--- src/rtl/shift_unit_arbiter_pkg.sv ---
// Shared types and constants for the shift unit arbiter: op codes, FSM states, port ids
// and the captured-command payload.
package shift_unit_arbiter_pkg;

    localparam int unsigned DATA_W  = 32;
    localparam int unsigned SHAMT_W = 5;
    localparam int unsigned OP_W    = 2;

    typedef enum logic [OP_W-1:0] {
        SHOP_SLL  = 2'b00,
        SHOP_SRL  = 2'b01,
        SHOP_SRA  = 2'b10,
        SHOP_PASS = 2'b11
    } shop_e;

    typedef enum logic {
        SH_IDLE = 1'b0,
        SH_EXEC = 1'b1
    } sh_state_e;

    localparam logic PORT0 = 1'b0;
    localparam logic PORT1 = 1'b1;

    typedef struct packed {
        logic [DATA_W-1:0] a;
        logic [DATA_W-1:0] b;
        shop_e             op;
        logic              port;
    } sh_cmd_t;

    // Any amount bit above the shamt field pushes the shift out of range.
    function automatic logic out_of_range(input logic [DATA_W-1:0] b);
        return |b[DATA_W-1:SHAMT_W];
    endfunction

endpackage

--- src/rtl/shift_unit_arbiter_if.sv ---
// Two-requester shift request / response bundle; the master side is the requesters,
// the slave side is the arbiter.
interface shift_unit_arbiter_if;
    import shift_unit_arbiter_pkg::*;

    logic              req0_valid;
    logic              req0_ready;
    logic [DATA_W-1:0] req0_a;
    logic [DATA_W-1:0] req0_b;
    logic [OP_W-1:0]   req0_op;

    logic              req1_valid;
    logic              req1_ready;
    logic [DATA_W-1:0] req1_a;
    logic [DATA_W-1:0] req1_b;
    logic [OP_W-1:0]   req1_op;

    logic              rsp0_valid;
    logic              rsp1_valid;
    logic [DATA_W-1:0] rsp_data;
    logic              busy;

    modport master (
        output req0_valid, req0_a, req0_b, req0_op,
        output req1_valid, req1_a, req1_b, req1_op,
        input  req0_ready, req1_ready,
        input  rsp0_valid, rsp1_valid, rsp_data, busy
    );

    modport slave (
        input  req0_valid, req0_a, req0_b, req0_op,
        input  req1_valid, req1_a, req1_b, req1_op,
        output req0_ready, req1_ready,
        output rsp0_valid, rsp1_valid, rsp_data, busy
    );

endinterface

--- src/rtl/shift_unit_arbiter_barrel_shifter.sv ---
// Combinational 32-bit logarithmic barrel shifter; dir=1 shifts left, vacated bits
// take feedinbit.
module BarrelShifter
    import shift_unit_arbiter_pkg::*;
(
    input  logic [DATA_W-1:0]  din,
    input  logic [SHAMT_W-1:0] shamt,
    input  logic               dir,
    input  logic               feedinbit,
    output logic [DATA_W-1:0]  dout_c
);

    logic [DATA_W-1:0] x;
    logic [DATA_W-1:0] fill;
    logic [DATA_W-1:0] ones;

    // One conditional power-of-two stage per shamt bit.
    always_comb begin
        ones = '1;
        fill = {DATA_W{feedinbit}};
        x    = din;
        for (int unsigned s = 0; s < SHAMT_W; s++) begin
            if (shamt[s]) begin
                if (dir) begin
                    x = (x << (1 << s)) | (fill & ~(ones << (1 << s)));
                end else begin
                    x = (x >> (1 << s)) | (fill & ~(ones >> (1 << s)));
                end
            end
        end
        dout_c = x;
    end

endmodule

--- src/rtl/shift_unit_arbiter.sv ---
// Round-robin two-port sequencer sharing one BarrelShifter; 2-cycle latency, one op per 2 cycles.
// Optional macro SHIFT_ARITH_EN enables arithmetic right shift (op 10); otherwise op 10 acts as SRL.
module shift_unit_arbiter
    import shift_unit_arbiter_pkg::*;
(
    input  logic                 clk,
    input  logic                 rst,
    shift_unit_arbiter_if.slave  bus
);

    sh_state_e         state_q, state_d;
    sh_cmd_t           cmd_q, cmd_d;
    logic              last_grant_q, last_grant_d;
    logic              rsp0_valid_q, rsp0_valid_d;
    logic              rsp1_valid_q, rsp1_valid_d;
    logic [DATA_W-1:0] rsp_data_q, rsp_data_d;
    logic              busy_q, busy_d;

    logic              ready0_c, ready1_c;
    logic              hs0_c, hs1_c, hs_c;
    logic              dir_c, feedin_c;
    logic [DATA_W-1:0] shift_out_c, result_c;

    always_ff @(posedge clk or negedge rst) begin
        if (!rst) begin
            state_q <= SH_IDLE;
        end else begin
            state_q <= state_d;
        end
    end

    always_comb begin
        state_d = state_q;
        case (state_q)
            SH_IDLE: if (hs_c) state_d = SH_EXEC;
            SH_EXEC: state_d = SH_IDLE;
            default: state_d = SH_IDLE;
        endcase
    end

    // Arbitration, operand capture and response staging.
    always_comb begin
        ready0_c = 1'b0;
        ready1_c = 1'b0;
        if (state_q == SH_IDLE) begin
            ready0_c = bus.req0_valid && (!bus.req1_valid || (last_grant_q == PORT1));
            ready1_c = bus.req1_valid && (!bus.req0_valid || (last_grant_q == PORT0));
        end
        hs0_c = bus.req0_valid && ready0_c;
        hs1_c = bus.req1_valid && ready1_c;
        hs_c  = hs0_c || hs1_c;

        cmd_d        = cmd_q;
        last_grant_d = last_grant_q;
        if (hs0_c) begin
            cmd_d = '{a: bus.req0_a, b: bus.req0_b, op: shop_e'(bus.req0_op), port: PORT0};
            last_grant_d = PORT0;
        end else if (hs1_c) begin
            cmd_d = '{a: bus.req1_a, b: bus.req1_b, op: shop_e'(bus.req1_op), port: PORT1};
            last_grant_d = PORT1;
        end

        rsp0_valid_d = (state_q == SH_EXEC) && (cmd_q.port == PORT0);
        rsp1_valid_d = (state_q == SH_EXEC) && (cmd_q.port == PORT1);
        rsp_data_d   = (state_q == SH_EXEC) ? result_c : rsp_data_q;
        busy_d       = hs_c || (state_q == SH_EXEC);
    end

    // Shifter drive and out-of-range fix-up; out-of-range result is the fill bit replicated.
    always_comb begin
        dir_c    = (cmd_q.op == SHOP_SLL);
        feedin_c = 1'b0;
`ifdef SHIFT_ARITH_EN
        feedin_c = (cmd_q.op == SHOP_SRA) && cmd_q.a[DATA_W-1];
`endif
        result_c = shift_out_c;
        if (cmd_q.op == SHOP_PASS) begin
            result_c = cmd_q.a;
        end else if (out_of_range(cmd_q.b)) begin
            result_c = {DATA_W{feedin_c}};
        end
    end

    BarrelShifter u_shifter (
        .din       (cmd_q.a),
        .shamt     (cmd_q.b[SHAMT_W-1:0]),
        .dir       (dir_c),
        .feedinbit (feedin_c),
        .dout_c    (shift_out_c)
    );

    always_ff @(posedge clk or negedge rst) begin
        if (!rst) begin
            cmd_q        <= '0;
            last_grant_q <= PORT1;
            rsp0_valid_q <= 1'b0;
            rsp1_valid_q <= 1'b0;
            rsp_data_q   <= '0;
            busy_q       <= 1'b0;
        end else begin
            cmd_q        <= cmd_d;
            last_grant_q <= last_grant_d;
            rsp0_valid_q <= rsp0_valid_d;
            rsp1_valid_q <= rsp1_valid_d;
            rsp_data_q   <= rsp_data_d;
            busy_q       <= busy_d;
        end
    end

    assign bus.req0_ready = ready0_c;
    assign bus.req1_ready = ready1_c;
    assign bus.rsp0_valid = rsp0_valid_q;
    assign bus.rsp1_valid = rsp1_valid_q;
    assign bus.rsp_data   = rsp_data_q;
    assign bus.busy       = busy_q;

endmodule

--- src/flat_wrapper.sv ---
// flat-port wrapper written by rule: the top's interface ports become plain ports
module shift_unit_arbiter_flat import shift_unit_arbiter_pkg::*;
  (clk, rst, bus_req0_valid, bus_req0_a, bus_req0_b, bus_req0_op, bus_req1_valid, bus_req1_a, bus_req1_b, bus_req1_op, bus_req0_ready, bus_req1_ready, bus_rsp0_valid, bus_rsp1_valid, bus_rsp_data, bus_busy);
  shift_unit_arbiter_if bus_i ();
  input  logic clk;
  input  logic rst;
  input wire logic [$bits(bus_i.req0_valid)-1:0] bus_req0_valid;
  input wire logic [$bits(bus_i.req0_a)-1:0] bus_req0_a;
  input wire logic [$bits(bus_i.req0_b)-1:0] bus_req0_b;
  input wire logic [$bits(bus_i.req0_op)-1:0] bus_req0_op;
  input wire logic [$bits(bus_i.req1_valid)-1:0] bus_req1_valid;
  input wire logic [$bits(bus_i.req1_a)-1:0] bus_req1_a;
  input wire logic [$bits(bus_i.req1_b)-1:0] bus_req1_b;
  input wire logic [$bits(bus_i.req1_op)-1:0] bus_req1_op;
  output wire logic [$bits(bus_i.req0_ready)-1:0] bus_req0_ready;
  output wire logic [$bits(bus_i.req1_ready)-1:0] bus_req1_ready;
  output wire logic [$bits(bus_i.rsp0_valid)-1:0] bus_rsp0_valid;
  output wire logic [$bits(bus_i.rsp1_valid)-1:0] bus_rsp1_valid;
  output wire logic [$bits(bus_i.rsp_data)-1:0] bus_rsp_data;
  output wire logic [$bits(bus_i.busy)-1:0] bus_busy;
  assign bus_i.req0_valid = bus_req0_valid;
  assign bus_i.req0_a = bus_req0_a;
  assign bus_i.req0_b = bus_req0_b;
  assign bus_i.req0_op = bus_req0_op;
  assign bus_i.req1_valid = bus_req1_valid;
  assign bus_i.req1_a = bus_req1_a;
  assign bus_i.req1_b = bus_req1_b;
  assign bus_i.req1_op = bus_req1_op;
  assign bus_req0_ready = bus_i.req0_ready;
  assign bus_req1_ready = bus_i.req1_ready;
  assign bus_rsp0_valid = bus_i.rsp0_valid;
  assign bus_rsp1_valid = bus_i.rsp1_valid;
  assign bus_rsp_data = bus_i.rsp_data;
  assign bus_busy = bus_i.busy;
  shift_unit_arbiter u_core (.clk(clk), .rst(rst), .bus(bus_i));
endmodule
--- config.mk ---
export PLATFORM = asap7
export DESIGN_NAME = shift_unit_arbiter_flat
export DESIGN_NICKNAME = d
export VERILOG_FILES = /design/src/rtl/shift_unit_arbiter_pkg.sv /design/src/rtl/shift_unit_arbiter_if.sv /design/src/rtl/shift_unit_arbiter_barrel_shifter.sv /design/src/rtl/shift_unit_arbiter.sv /design/src/flat_wrapper.sv
export SDC_FILE = /design/constraint.sdc
export NUM_CORES = 1
export LEC_CHECK = 0
export ABC_CLOCK_PERIOD_IN_PS = 450
export BUFFER_PORTS_ARGS = -buffer_cell BUFx2_ASAP7_75t_R
export CORE_ASPECT_RATIO = 0.9
export CORE_MARGIN = 1.2
export CORE_UTILIZATION = 39
export CORNER = BC
export DETAILED_ROUTE_END_ITERATION = 7
export GPL_ROUTABILITY_DRIVEN = 0
export GPL_TIMING_DRIVEN = 1
export HOLD_SLACK_MARGIN = 8.0
export PLACE_DENSITY_LB_ADDON = 0.3
export SETUP_SLACK_MARGIN = 20.0
export SYNTH_ARGS = -nofsm -noshare
export SYNTH_HDL_FRONTEND = slang
export SYNTH_HIERARCHICAL = 1
export SYNTH_MINIMUM_KEEP_SIZE = 0
export SYNTH_SLANG_ARGS = --single-unit
--- constraint.sdc ---
# times in ps, capacitances in fF
create_clock -name clk -period 450 [get_ports clk]
set_input_delay 90 -clock clk [delete_from_list [all_inputs] [get_ports clk]]
set_output_delay 90 -clock clk [all_outputs]
set_load 0.5 [all_outputs]
==> results of run 1 <==
[worst register-to-register path: cells and delay by family (launching register included)]
family | cells | stage delay [ps]
buffers and inverters | 1 | 31
DFF | 1 | 52
AOI/OAI and AO/OA | 4 | 221
and+or+nand+nor | 5 | 101
[metal layers]
metal	wire length, um	vias up	track usage	part of all wire
M7	0	-	0	0
M6	11	0	0	0.0025
M5	164	6	0.02757	0.038
M4	556	152	0.03826	0.13
M3	1963	1066	0.1893	0.45
M2	1661	7221	0.2606	0.38
M1	-	4828	-	-
[cell usage in the layout, fill, tap and decap left out, types with 24 or more instances in the layout]
cell type    count
AND2x2          95
AND3x1          86
AO21x1         133
AO21x2          30
BUFx2          173
DFFASRHQNx1    104
INVx1           97
NAND2x1         98
OA211x2         97
OA21x2         128
OAI22x1         33
OR2x2           49
OR3x1           24
TIEHIx1        104
[cell type report]
cell class,instances,share of cell area
Multi-Input combinational cell,934,0.5850
Clock inverter,6,0.006469
Inverter,100,0.02649
Tie cell,105,0.02753
Timing Repair Buffer,194,0.08846
Tap cell,136,0.02378
Clock buffer,10,0.005944
Sequential cell,104,0.2364
[worst paths after layout]
check,endpoint,startpoint,cells past startpoint
max in group asynchronous,u_core/cmd_q[39]$_DFFE_PN0P_,rst,2
worst max register to register,u_core/bus.rsp_data[24]$_DFFE_PN0P_,u_core/cmd_q[2]$_DFFE_PN0P_,10
min in group asynchronous,u_core/cmd_q[48]$_DFFE_PN0P_,rst,1
worst max-delay path,u_core/bus.rsp_data[24]$_DFFE_PN0P_,u_core/cmd_q[2]$_DFFE_PN0P_,10
worst min-delay path,u_core/bus.rsp1_valid$_DFF_PN0_,u_core/cmd_q[0]$_DFFE_PN0P_,1
worst min register to register,u_core/bus.rsp1_valid$_DFF_PN0_,u_core/cmd_q[0]$_DFFE_PN0P_,1
[sequential cells by signal (all words and copies together) (netlist names)]
name and cells:
u_core/bus.busy 1, u_core/bus.rsp0_valid 1, u_core/bus.rsp1_valid 1, u_core/bus.rsp_data 32
u_core/cmd_q 67, u_core/last_grant_q 1, u_core/state_q 1
[power by group through the flow]
stage	sequential [uW]	clock [uW]	combinational, uW
global route	519	211	1540
floorplan	491	0	1280
finish	513	199	1490
global placement	523	0	1460
CTS	513	202	1470
detailed placement	523	0	1460
[cells by family (layout without fill, tap and decap cells)]
kind of cell           after synthesis  count (layout)  synth area share
AO/OA/AOI/OAI                      545             545            0.4155
AND/OR/NAND/NOR                    389             389            0.2323
buffers and inverters              219             310           0.08984
flip-flops                         104             104            0.2618
other                                2             105         0.0005808
[through the flow]
stage / area, sq um / hold slack (ps) / total power, uW / cells / setup WS, ps
after CTS: 166.8 / 36.40 / 2182 / 1589 / 106.9
after detailed placement: 164.7 / 39.21 / 1986 / 1573 / 108.9
after global placement: 164.7 / 38.71 / 1984 / 1573 / 110.3
after global routing: 166.8 / 38.43 / 2272 / 1589 / 53.43
final: 166.8 / 36.11 / 2206 / 1589 / 45.14
after floorplan: 155.1 / 37.68 / 1767 / 1362 / 163.7
==> impl_metrics.py, run 1 <==
metrics = {
    "cts": {
        "clockRootBuffer": "BUFx4",
        "clk_pin_slew_ps": 26,
        "cts_tree": "done",
        "cts-hold-fix-buffers": 0,
        "htree_num_levels": 3,
        "clock-sinks": 104,
        "cts.path.max_buffers": 2,
        "cts_made_buffers": 9,
        "insertion_delay_ps": 54,
        "postCtsSetupRepairBufs": 0,
        "ctsResizeCount": 0,
    },
    "cells_and_area": {
        "fin_util": 0.4404,
        "drive_above_1_share": 0.4604,
        "nFillCells": 2013,
        "seq_area_sq_um": 39.42,
        "diodes": 0,
        "nets": 1584,
        "area_growth_pct": 10.75,
        "multi_input_area_sq_um": 97.57,
    },
    "synthesis": {
        "yosys_warnings": 34,
        "synth-seq-cells": 104,
        "netlist_area_sq_um": 150.6,
        "ys.flop_type": "DFFASRHQNx1",
        "synth_largest_area_cell": "DFFASRHQNx1",
        "synth_top_area_share": 0.2618,
        "synth_seq_area_share": 0.2618,
        "synthTopCellsByArea": "DFFASRHQNx1 26%, OA21x2 8.7%, AO21x1 7.7%, OA211x2 7.5%, NAND2x1 5.7%",
        "yosysMostFrequentCell": "AO21x1",
        "syn_avg_cell_area_sq_um": 0.1196,
        "synth.distinct_cells": 43,
        "async_flop_share": 1.000,
        "syn_inst": 1259,
        "synthTopCellsByCount": "133 x AO21x1, 128 x OA21x2, 104 x DFFASRHQNx1",
    },
    "die": {
        "io_pins": 173,
        "rows": 68,
        "die_area_sq_um": 486.4,
        "coreArea_sq_um": 378.7,
        "die_x_um": 23.11,
        "initial_utilization": 0.3977,
        "die_h_um": 21.04,
    },
    "timing": {
        "fmax_ghz": 2.470,
        "fin_crit_sh": 0.8997,
        "hold_viol": 0,
        "slew_viol_final": 0,
        "relSlewSlack": 0.2099,
        "min_period_ps": 404.9,
        "worstMarginPinSlew_ps": 252.8,
        "tns_ps": 0,
        "fin_skew_ps": 4.985,
        "finalSetupViolations": 0,
        "rsz0062_at_grt": "false",
    },
    "flow_run": {
        "cap_violations": 0,
    },
    "power_and_ir_drop": {
        "leakage_uw": 0.08902,
        "power_frac_comb": 0.677,
        "clkPwrFrac": 0.090,
        "ir_worst_vdd_mv": 3.551,
        "sw_frac_of_total": 0.4411,
        "seqPwrFrac": 0.233,
        "switching_power_uw": 973.3,
        "p_per_area_nw_per_um2": 13230,
        "internal_power_uw": 1233,
    },
    "detailed_routing": {
        "first_pass_iters": 4,
        "via_count": 13270,
        "drtIter0Drc": 522,
        "drt-total-wl_mm": 4.356,
        "drc": 0,
        "wl_per_cell_um": 2.741,
        "viasPerCell": 8.353,
        "final_antenna_net_count": 0,
    },
    "place": {
        "portBuffers": 172,
        "hpwlAfterDp_mm": 3.302,
    },
    "critical_path": {
        "critPathLaunchType": "flip-flop",
        "critPathMaxStageDelay_ps": 77,
        "rrSetupSlack_ps": 45,
        "slowest_stage": "OA211x2",
        "path_class": "flip-flop to flip-flop",
        "crit_family": "compound AO/OA/AOI/OAI gates",
        "cp_num_buf_inv": 1,
        "cp_data_arrival_time_ps": 455,
        "path_cells": "AND2x2, BUFx6f, OA211x2, OR3x1, AO33x2, AND3x1, OR3x1, OA211x2, AND2x2, AO21x2",
        "path_max_fanout": 120,
        "crit_path_end_kind": "flip-flop",
        "worstPathRequired_ps": 501,
    },
    "min_path": {
        "holdCritPathClass": "flip-flop to flip-flop",
    },
    "grt": {
        "grt_pass1_wl_mm": 6.521,
        "grt_usage": 0.1052,
        "grt_pass1_vias": 11380,
        "grt_max_degree": 121,
        "grt-ovfl-total": 0,
    },
    "outcome": {
        "status": "finished, final reports clean",
    },
}
Power figures use the tool's default switching activity.
==> inputs of run 2 (changes only) <==
--- a/config.mk
+++ b/config.mk
@@ -16,6 +16,7 @@
 export GPL_TIMING_DRIVEN = 1
 export HOLD_SLACK_MARGIN = 8.0
 export PLACE_DENSITY_LB_ADDON = 0.3
+export REMOVE_ABC_BUFFERS = 1
 export SETUP_SLACK_MARGIN = 20.0
 export SYNTH_ARGS = -nofsm -noshare
 export SYNTH_HDL_FRONTEND = slang
==> constraint.sdc (replaced) <==
# times in ps, capacitances in fF
create_clock -name clk -period 450 [get_ports clk]
set_input_delay 90 -clock clk [delete_from_list [all_inputs] [get_ports clk]]
set_output_delay 90 -clock clk [all_outputs]
set_load 5 [all_outputs]
==> run 2 against run 1 <==
Register-to-register slack improved by 12 ps; clock-buffer cell count did not move; hold slack improved by 3.9 ps; maximum frequency rose by 3.0%; total power rose by 2.4%; non-clock buffer count rose by 3; combinational power rose by 5%; first-iteration DRC count fell by 8.8%; clock skew rose by 0.79 ps; final cell count rose by 0.19%; critical path depth did not move.
==> impl_metrics.py, run 2 (same netlist as run 1, synthesis figures left out) <==
metrics = {
    "critical_path": {
        "crit_path_end_kind": "flip-flop",
        "worstPathRequired_ps": 501,
        "critPathLaunchType": "flip-flop",
        "reg2reg_depth": 10,
        "path_class": "flip-flop to flip-flop",
        "path_max_fanout": 120,
        "cp_data_arrival_time_ps": 444,
    },
    "detailed_routing": {
        "viasPerCell": 8.468,
        "wl_per_cell_um": 2.780,
        "m3_length_mm": 2.009,
        "via_count": 13480,
        "drt-total-wl_mm": 4.425,
        "wl_m4_um": 563,
        "drc": 0,
        "drt-m2-wl_mm": 1.703,
        "final_antenna_net_count": 0,
        "first_pass_iters": 6,
        "drtIter0Drc": 476,
    },
    "timing": {
        "rsz0062_at_grt": "false",
        "relSlewSlack": 0.3250,
        "fin_skew_ps": 5.772,
        "fin_crit_sh": 0.8734,
        "worstMarginPinSlew_ps": 216.0,
        "min_period_ps": 393.0,
        "hold_viol": 0,
        "finalSetupViolations": 0,
        "fmax_ghz": 2.544,
        "slew_viol_final": 0,
    },
    "place": {
        "portBuffers": 172,
        "hpwlAfterDp_mm": 3.202,
        "place_area_sq_um": 165.1,
    },
    "cts": {
        "cts_made_buffers": 9,
        "clock-sinks": 104,
        "insertion_delay_ps": 54,
        "htree_num_levels": 3,
        "clk_pin_slew_ps": 25,
        "postCtsSetupRepairBufs": 0,
        "clockRootBuffer": "BUFx4",
        "cts.path.max_buffers": 2,
        "cts_tree": "done",
        "ctsResizeCount": 0,
        "cts-hold-fix-buffers": 0,
    },
    "cells_and_area": {
        "regMostFlops": "u_core/cmd_q",
        "drive_above_1_share": 0.4622,
        "largest_reg_flops": 67,
        "nFillCells": 2056,
        "diodes": 0,
        "final_area_sq_um": 167.2,
        "seq_area_sq_um": 39.42,
        "layout_common_cells": "172 x BUFx2, 133 x AO21x1, 128 x OA21x2",
        "area_growth_pct": 11.01,
        "final_common_cell": "BUFx2",
        "nets": 1587,
        "multi_input_area_sq_um": 97.63,
    },
    "grt": {
        "grt_usage": 0.1069,
        "grt-ovfl-total": 0,
        "grt_max_degree": 121,
        "grt_pass1_vias": 11820,
        "grt_pass1_wl_mm": 6.596,
    },
    "die": {
        "initial_utilization": 0.3977,
        "coreArea_sq_um": 378.7,
        "io_pins": 173,
        "rows": 68,
        "die_area_sq_um": 486.4,
        "die_x_um": 23.11,
        "die_h_um": 21.04,
    },
    "power_and_ir_drop": {
        "ir_worst_vdd_mv": 3.540,
        "leakage_uw": 0.08942,
        "p_total_uw": 2259,
        "p_per_area_nw_per_um2": 13510,
    },
    "min_path": {
        "holdPathStages": 1,
        "holdCritPathClass": "flip-flop to flip-flop",
    },
    "outcome": {
        "status": "finished, final reports clean",
    },
    "flow_run": {
        "cap_violations": 0,
    },
}
## run 2: worst max-delay path, cell delays in order (launching register included)
cell and delay [ps]:
DFFASRHQNx1 53, AND2x2 23, BUFx6f 30, OA211x2 72, OR3x1 27, AO33x2 36
AND3x1 15, OR3x1 20, OA211x2 25, AND2x2 14, AO21x2 16
## run 2: cell type report
type / count / share of cell area
Timing Repair Buffer: 197 / 0.09017
Inverter: 100 / 0.02642
Tap cell: 136 / 0.02372
Tie cell: 105 / 0.02747
Multi-Input combinational cell: 934 / 0.5839
Clock inverter: 6 / 0.005930
Sequential cell: 104 / 0.2358
Clock buffer: 10 / 0.006541
## run 2: metrics by stage
stage | hold WS, ps | setup WS [ps] | utilization | std cells | setup TNS (ps)
after floorplan | 37.74 | -163.8 | - | 1243 | -5348
after global placement | 39.94 | 109.8 | 0.4359 | 1576 | 0
after detailed placement | 40.00 | 107.2 | 0.4359 | 1576 | 0
after CTS | 39.98 | 103.1 | 0.4414 | 1592 | 0
after global routing | 41.96 | 65.62 | 0.4414 | 1592 | 0
final | 40.00 | 56.96 | 0.4414 | 1592 | 0
## run 2: worst paths after layout
| check | start | to | slack, ps |
|---|---|---|---|
| max in group asynchronous | rst | u_core/bus.rsp_data[10]$_DFFE_PN0P_ | 317 |
| max reg2reg | u_core/cmd_q[1]$_DFFE_PN0P_ | u_core/bus.rsp_data[24]$_DFFE_PN0P_ | 57 |
| min in group asynchronous | rst | u_core/bus.busy$_DFF_PN0_ | 50 |
| min reg2reg | u_core/cmd_q[0]$_DFFE_PN0P_ | u_core/bus.rsp1_valid$_DFF_PN0_ | 40 |
| min | u_core/cmd_q[0]$_DFFE_PN0P_ | u_core/bus.rsp1_valid$_DFF_PN0_ | 40 |
| max | u_core/cmd_q[1]$_DFFE_PN0P_ | u_core/bus.rsp_data[24]$_DFFE_PN0P_ | 57 |
## run 2: layer usage
| metal | vias up | global-route usage | share of wire |
|---|---|---|---|
| M5 | 2 | 0.02449 | 0.034 |
| M7 | - | 0 | 0 |
| M4 | 163 | 0.03707 | 0.13 |
| M3 | 1103 | 0.1986 | 0.45 |
| M1 | 4834 | - | - |
| M2 | 7379 | 0.2626 | 0.38 |
| M6 | 0 | 0 | 0 |
## run 2: report_power, final
group / internal (uW) / switching, uW
Clock: 68.9 / 133
Combinational: 752 / 808
Sequential: 414 / 82.4
==> inputs of run 3 (changes only) <==
--- a/config.mk
+++ b/config.mk
@@ -16,7 +16,6 @@
 export GPL_TIMING_DRIVEN = 1
 export HOLD_SLACK_MARGIN = 8.0
 export PLACE_DENSITY_LB_ADDON = 0.3
-export REMOVE_ABC_BUFFERS = 1
 export SETUP_SLACK_MARGIN = 20.0
 export SYNTH_ARGS = -nofsm -noshare
 export SYNTH_HDL_FRONTEND = slang
==> run 3 against run 2 <==
Utilization decreased by 0.12 points; maximum frequency is 0.47% higher; via count is 1.4% lower; final cell count shrank 0.19%; critical path type unchanged; worst setup slack improved by 1.8 ps; sequential cell count unchanged; routed wire length shrank 0.63%; total power about the same.
==> impl_metrics.py, run 3 (same netlist as run 1, synthesis figures left out) <==
metrics = {
    "cells_and_area": {
        "final_common_cell": "BUFx2",
        "nFillCells": 2050,
        "largest_reg_flops": 67,
        "regMostFlops": "u_core/cmd_q",
        "final_area_sq_um": 166.8,
        "diodes": 0,
        "final_cells": 1589,
        "area_growth_pct": 10.72,
        "nets": 1584,
        "layout_common_cells": "173 x BUFx2, 133 x AO21x1, 128 x OA21x2",
        "drive_above_1_share": 0.4604,
    },
    "cts": {
        "cts_tree": "done",
        "cts-hold-fix-buffers": 0,
        "cts_made_buffers": 9,
        "postCtsSetupRepairBufs": 0,
        "clockRootBuffer": "BUFx4",
        "cts.path.max_buffers": 2,
        "insertion_delay_ps": 54,
        "clock-sinks": 104,
        "htree_num_levels": 3,
        "clk_pin_slew_ps": 26,
        "ctsResizeCount": 0,
    },
    "detailed_routing": {
        "drt-m2-wl_mm": 1.665,
        "drtIter0Drc": 528,
        "drt-total-wl_mm": 4.397,
        "final_antenna_net_count": 0,
        "wl_m4_um": 583,
        "viasPerCell": 8.368,
        "m3_length_mm": 1.991,
        "via_count": 13300,
        "wl_per_cell_um": 2.767,
        "drc": 0,
        "first_pass_iters": 4,
    },
    "die": {
        "die_area_sq_um": 486.4,
        "rows": 68,
        "die_h_um": 21.04,
        "die_x_um": 23.11,
        "coreArea_sq_um": 378.7,
        "initial_utilization": 0.3977,
        "io_pins": 173,
    },
    "place": {
        "portBuffers": 172,
        "dpl.cell_count": 1573,
        "hpwlAfterDp_mm": 3.320,
        "place_area_sq_um": 164.7,
    },
    "critical_path": {
        "worstPathRequired_ps": 501,
        "slowest_stage": "OA211x2",
        "crit_path_end_kind": "flip-flop",
        "path_cells": "AND2x2, BUFx6f, OA211x2, OR3x1, AND2x2, AO222x2, AO221x1, OA211x2, AND2x2, AO21x2",
        "critPathMaxStageDelay_ps": 71,
        "path_class": "flip-flop to flip-flop",
        "cp_common_cell": "AND2x2",
        "critPathLaunchType": "flip-flop",
        "cp_data_arrival_time_ps": 442,
        "path_max_fanout": 120,
    },
    "grt": {
        "grt_pass1_vias": 11440,
        "grt_usage": 0.1054,
        "grt-ovfl-total": 0,
        "grt_pass1_wl_mm": 6.514,
        "grt_max_degree": 121,
    },
    "timing": {
        "fin_skew_ps": 5.292,
        "relSlewSlack": 0.2330,
        "slew_viol_final": 0,
        "tns_ps": 0,
        "hold_viol": 0,
        "fmax_ghz": 2.556,
        "min_period_ps": 391.2,
        "rsz0062_at_grt": "false",
        "fin_crit_sh": 0.8694,
        "finalSetupViolations": 0,
        "worstMarginPinSlew_ps": 245.4,
    },
    "power_and_ir_drop": {
        "p_total_uw": 2258,
        "ir_worst_vdd_mv": 3.863,
        "p_per_area_nw_per_um2": 13540,
        "leakage_uw": 0.08892,
    },
    "min_path": {
        "holdCritPathClass": "flip-flop to flip-flop",
    },
    "outcome": {
        "status": "finished, final reports clean",
    },
    "flow_run": {
        "cap_violations": 0,
    },
}
-- run 3: worst paths after layout --
path | endpoint | startpoint | cells past startpoint | slack [ps]
max | u_core/bus.rsp_data[25]$_DFFE_PN0P_ | u_core/cmd_q[1]$_DFFE_PN0P_ | 10 | 59
max reg2reg | u_core/bus.rsp_data[25]$_DFFE_PN0P_ | u_core/cmd_q[1]$_DFFE_PN0P_ | 10 | 59
min | u_core/bus.rsp1_valid$_DFF_PN0_ | u_core/cmd_q[0]$_DFFE_PN0P_ | 1 | 35
max in group asynchronous | u_core/cmd_q[38]$_DFFE_PN0P_ | rst | 2 | 300
min reg2reg | u_core/bus.rsp1_valid$_DFF_PN0_ | u_core/cmd_q[0]$_DFFE_PN0P_ | 1 | 35
min in group asynchronous | u_core/cmd_q[50]$_DFFE_PN0P_ | rst | 1 | 71
-- run 3: final cells by class --
cell class	instances	area (sq um)	area share
Tie cell	105	4.593	0.02754
Timing Repair Buffer	194	14.76	0.08849
Clock inverter	6	1.035	0.006208
Sequential cell	104	39.42	0.2364
Inverter	100	4.418	0.02649
Tap cell	136	3.966	0.02378
Clock buffer	10	0.9914	0.005946
Multi-Input combinational cell	934	97.57	0.5851
-- run 3: power by group --
part	internal (uW)	switching (uW)	total [uW]
registers	415	98.6	513
clock network	62.5	133	195
logic	755	795	1550
total	1230	1030	2260
-- run 3: per-stage QoR --
step	util	worst slack (ps)	hold slack, ps
after CTS	0.4403	105.2	36.51
after global routing	0.4403	84.04	37.03
final	0.4403	58.78	34.50
after floorplan	-	163.7	37.68
after detailed placement	0.4349	107.4	39.48
after global placement	0.4349	109.6	38.75
-- run 3: critical path: cells and delay by family (launching register included) --
family          cells  cell delay (ps)
simple gates        4               80
flops               1               53
compound gates      5              169
buf+inv             1               32
-- run 3: per-layer routing --
| layer | up-vias | global-route usage | part of all wire |
|---|---|---|---|
| M4 | 157 | 0.04184 | 0.13 |
| M6 | 0 | 0 | 0 |
| M1 | 4828 | - | - |
| M3 | 1085 | 0.1936 | 0.45 |
| M7 | - | 0 | 0 |
| M2 | 7227 | 0.2554 | 0.38 |
| M5 | 0 | 0.02540 | 0.035 |
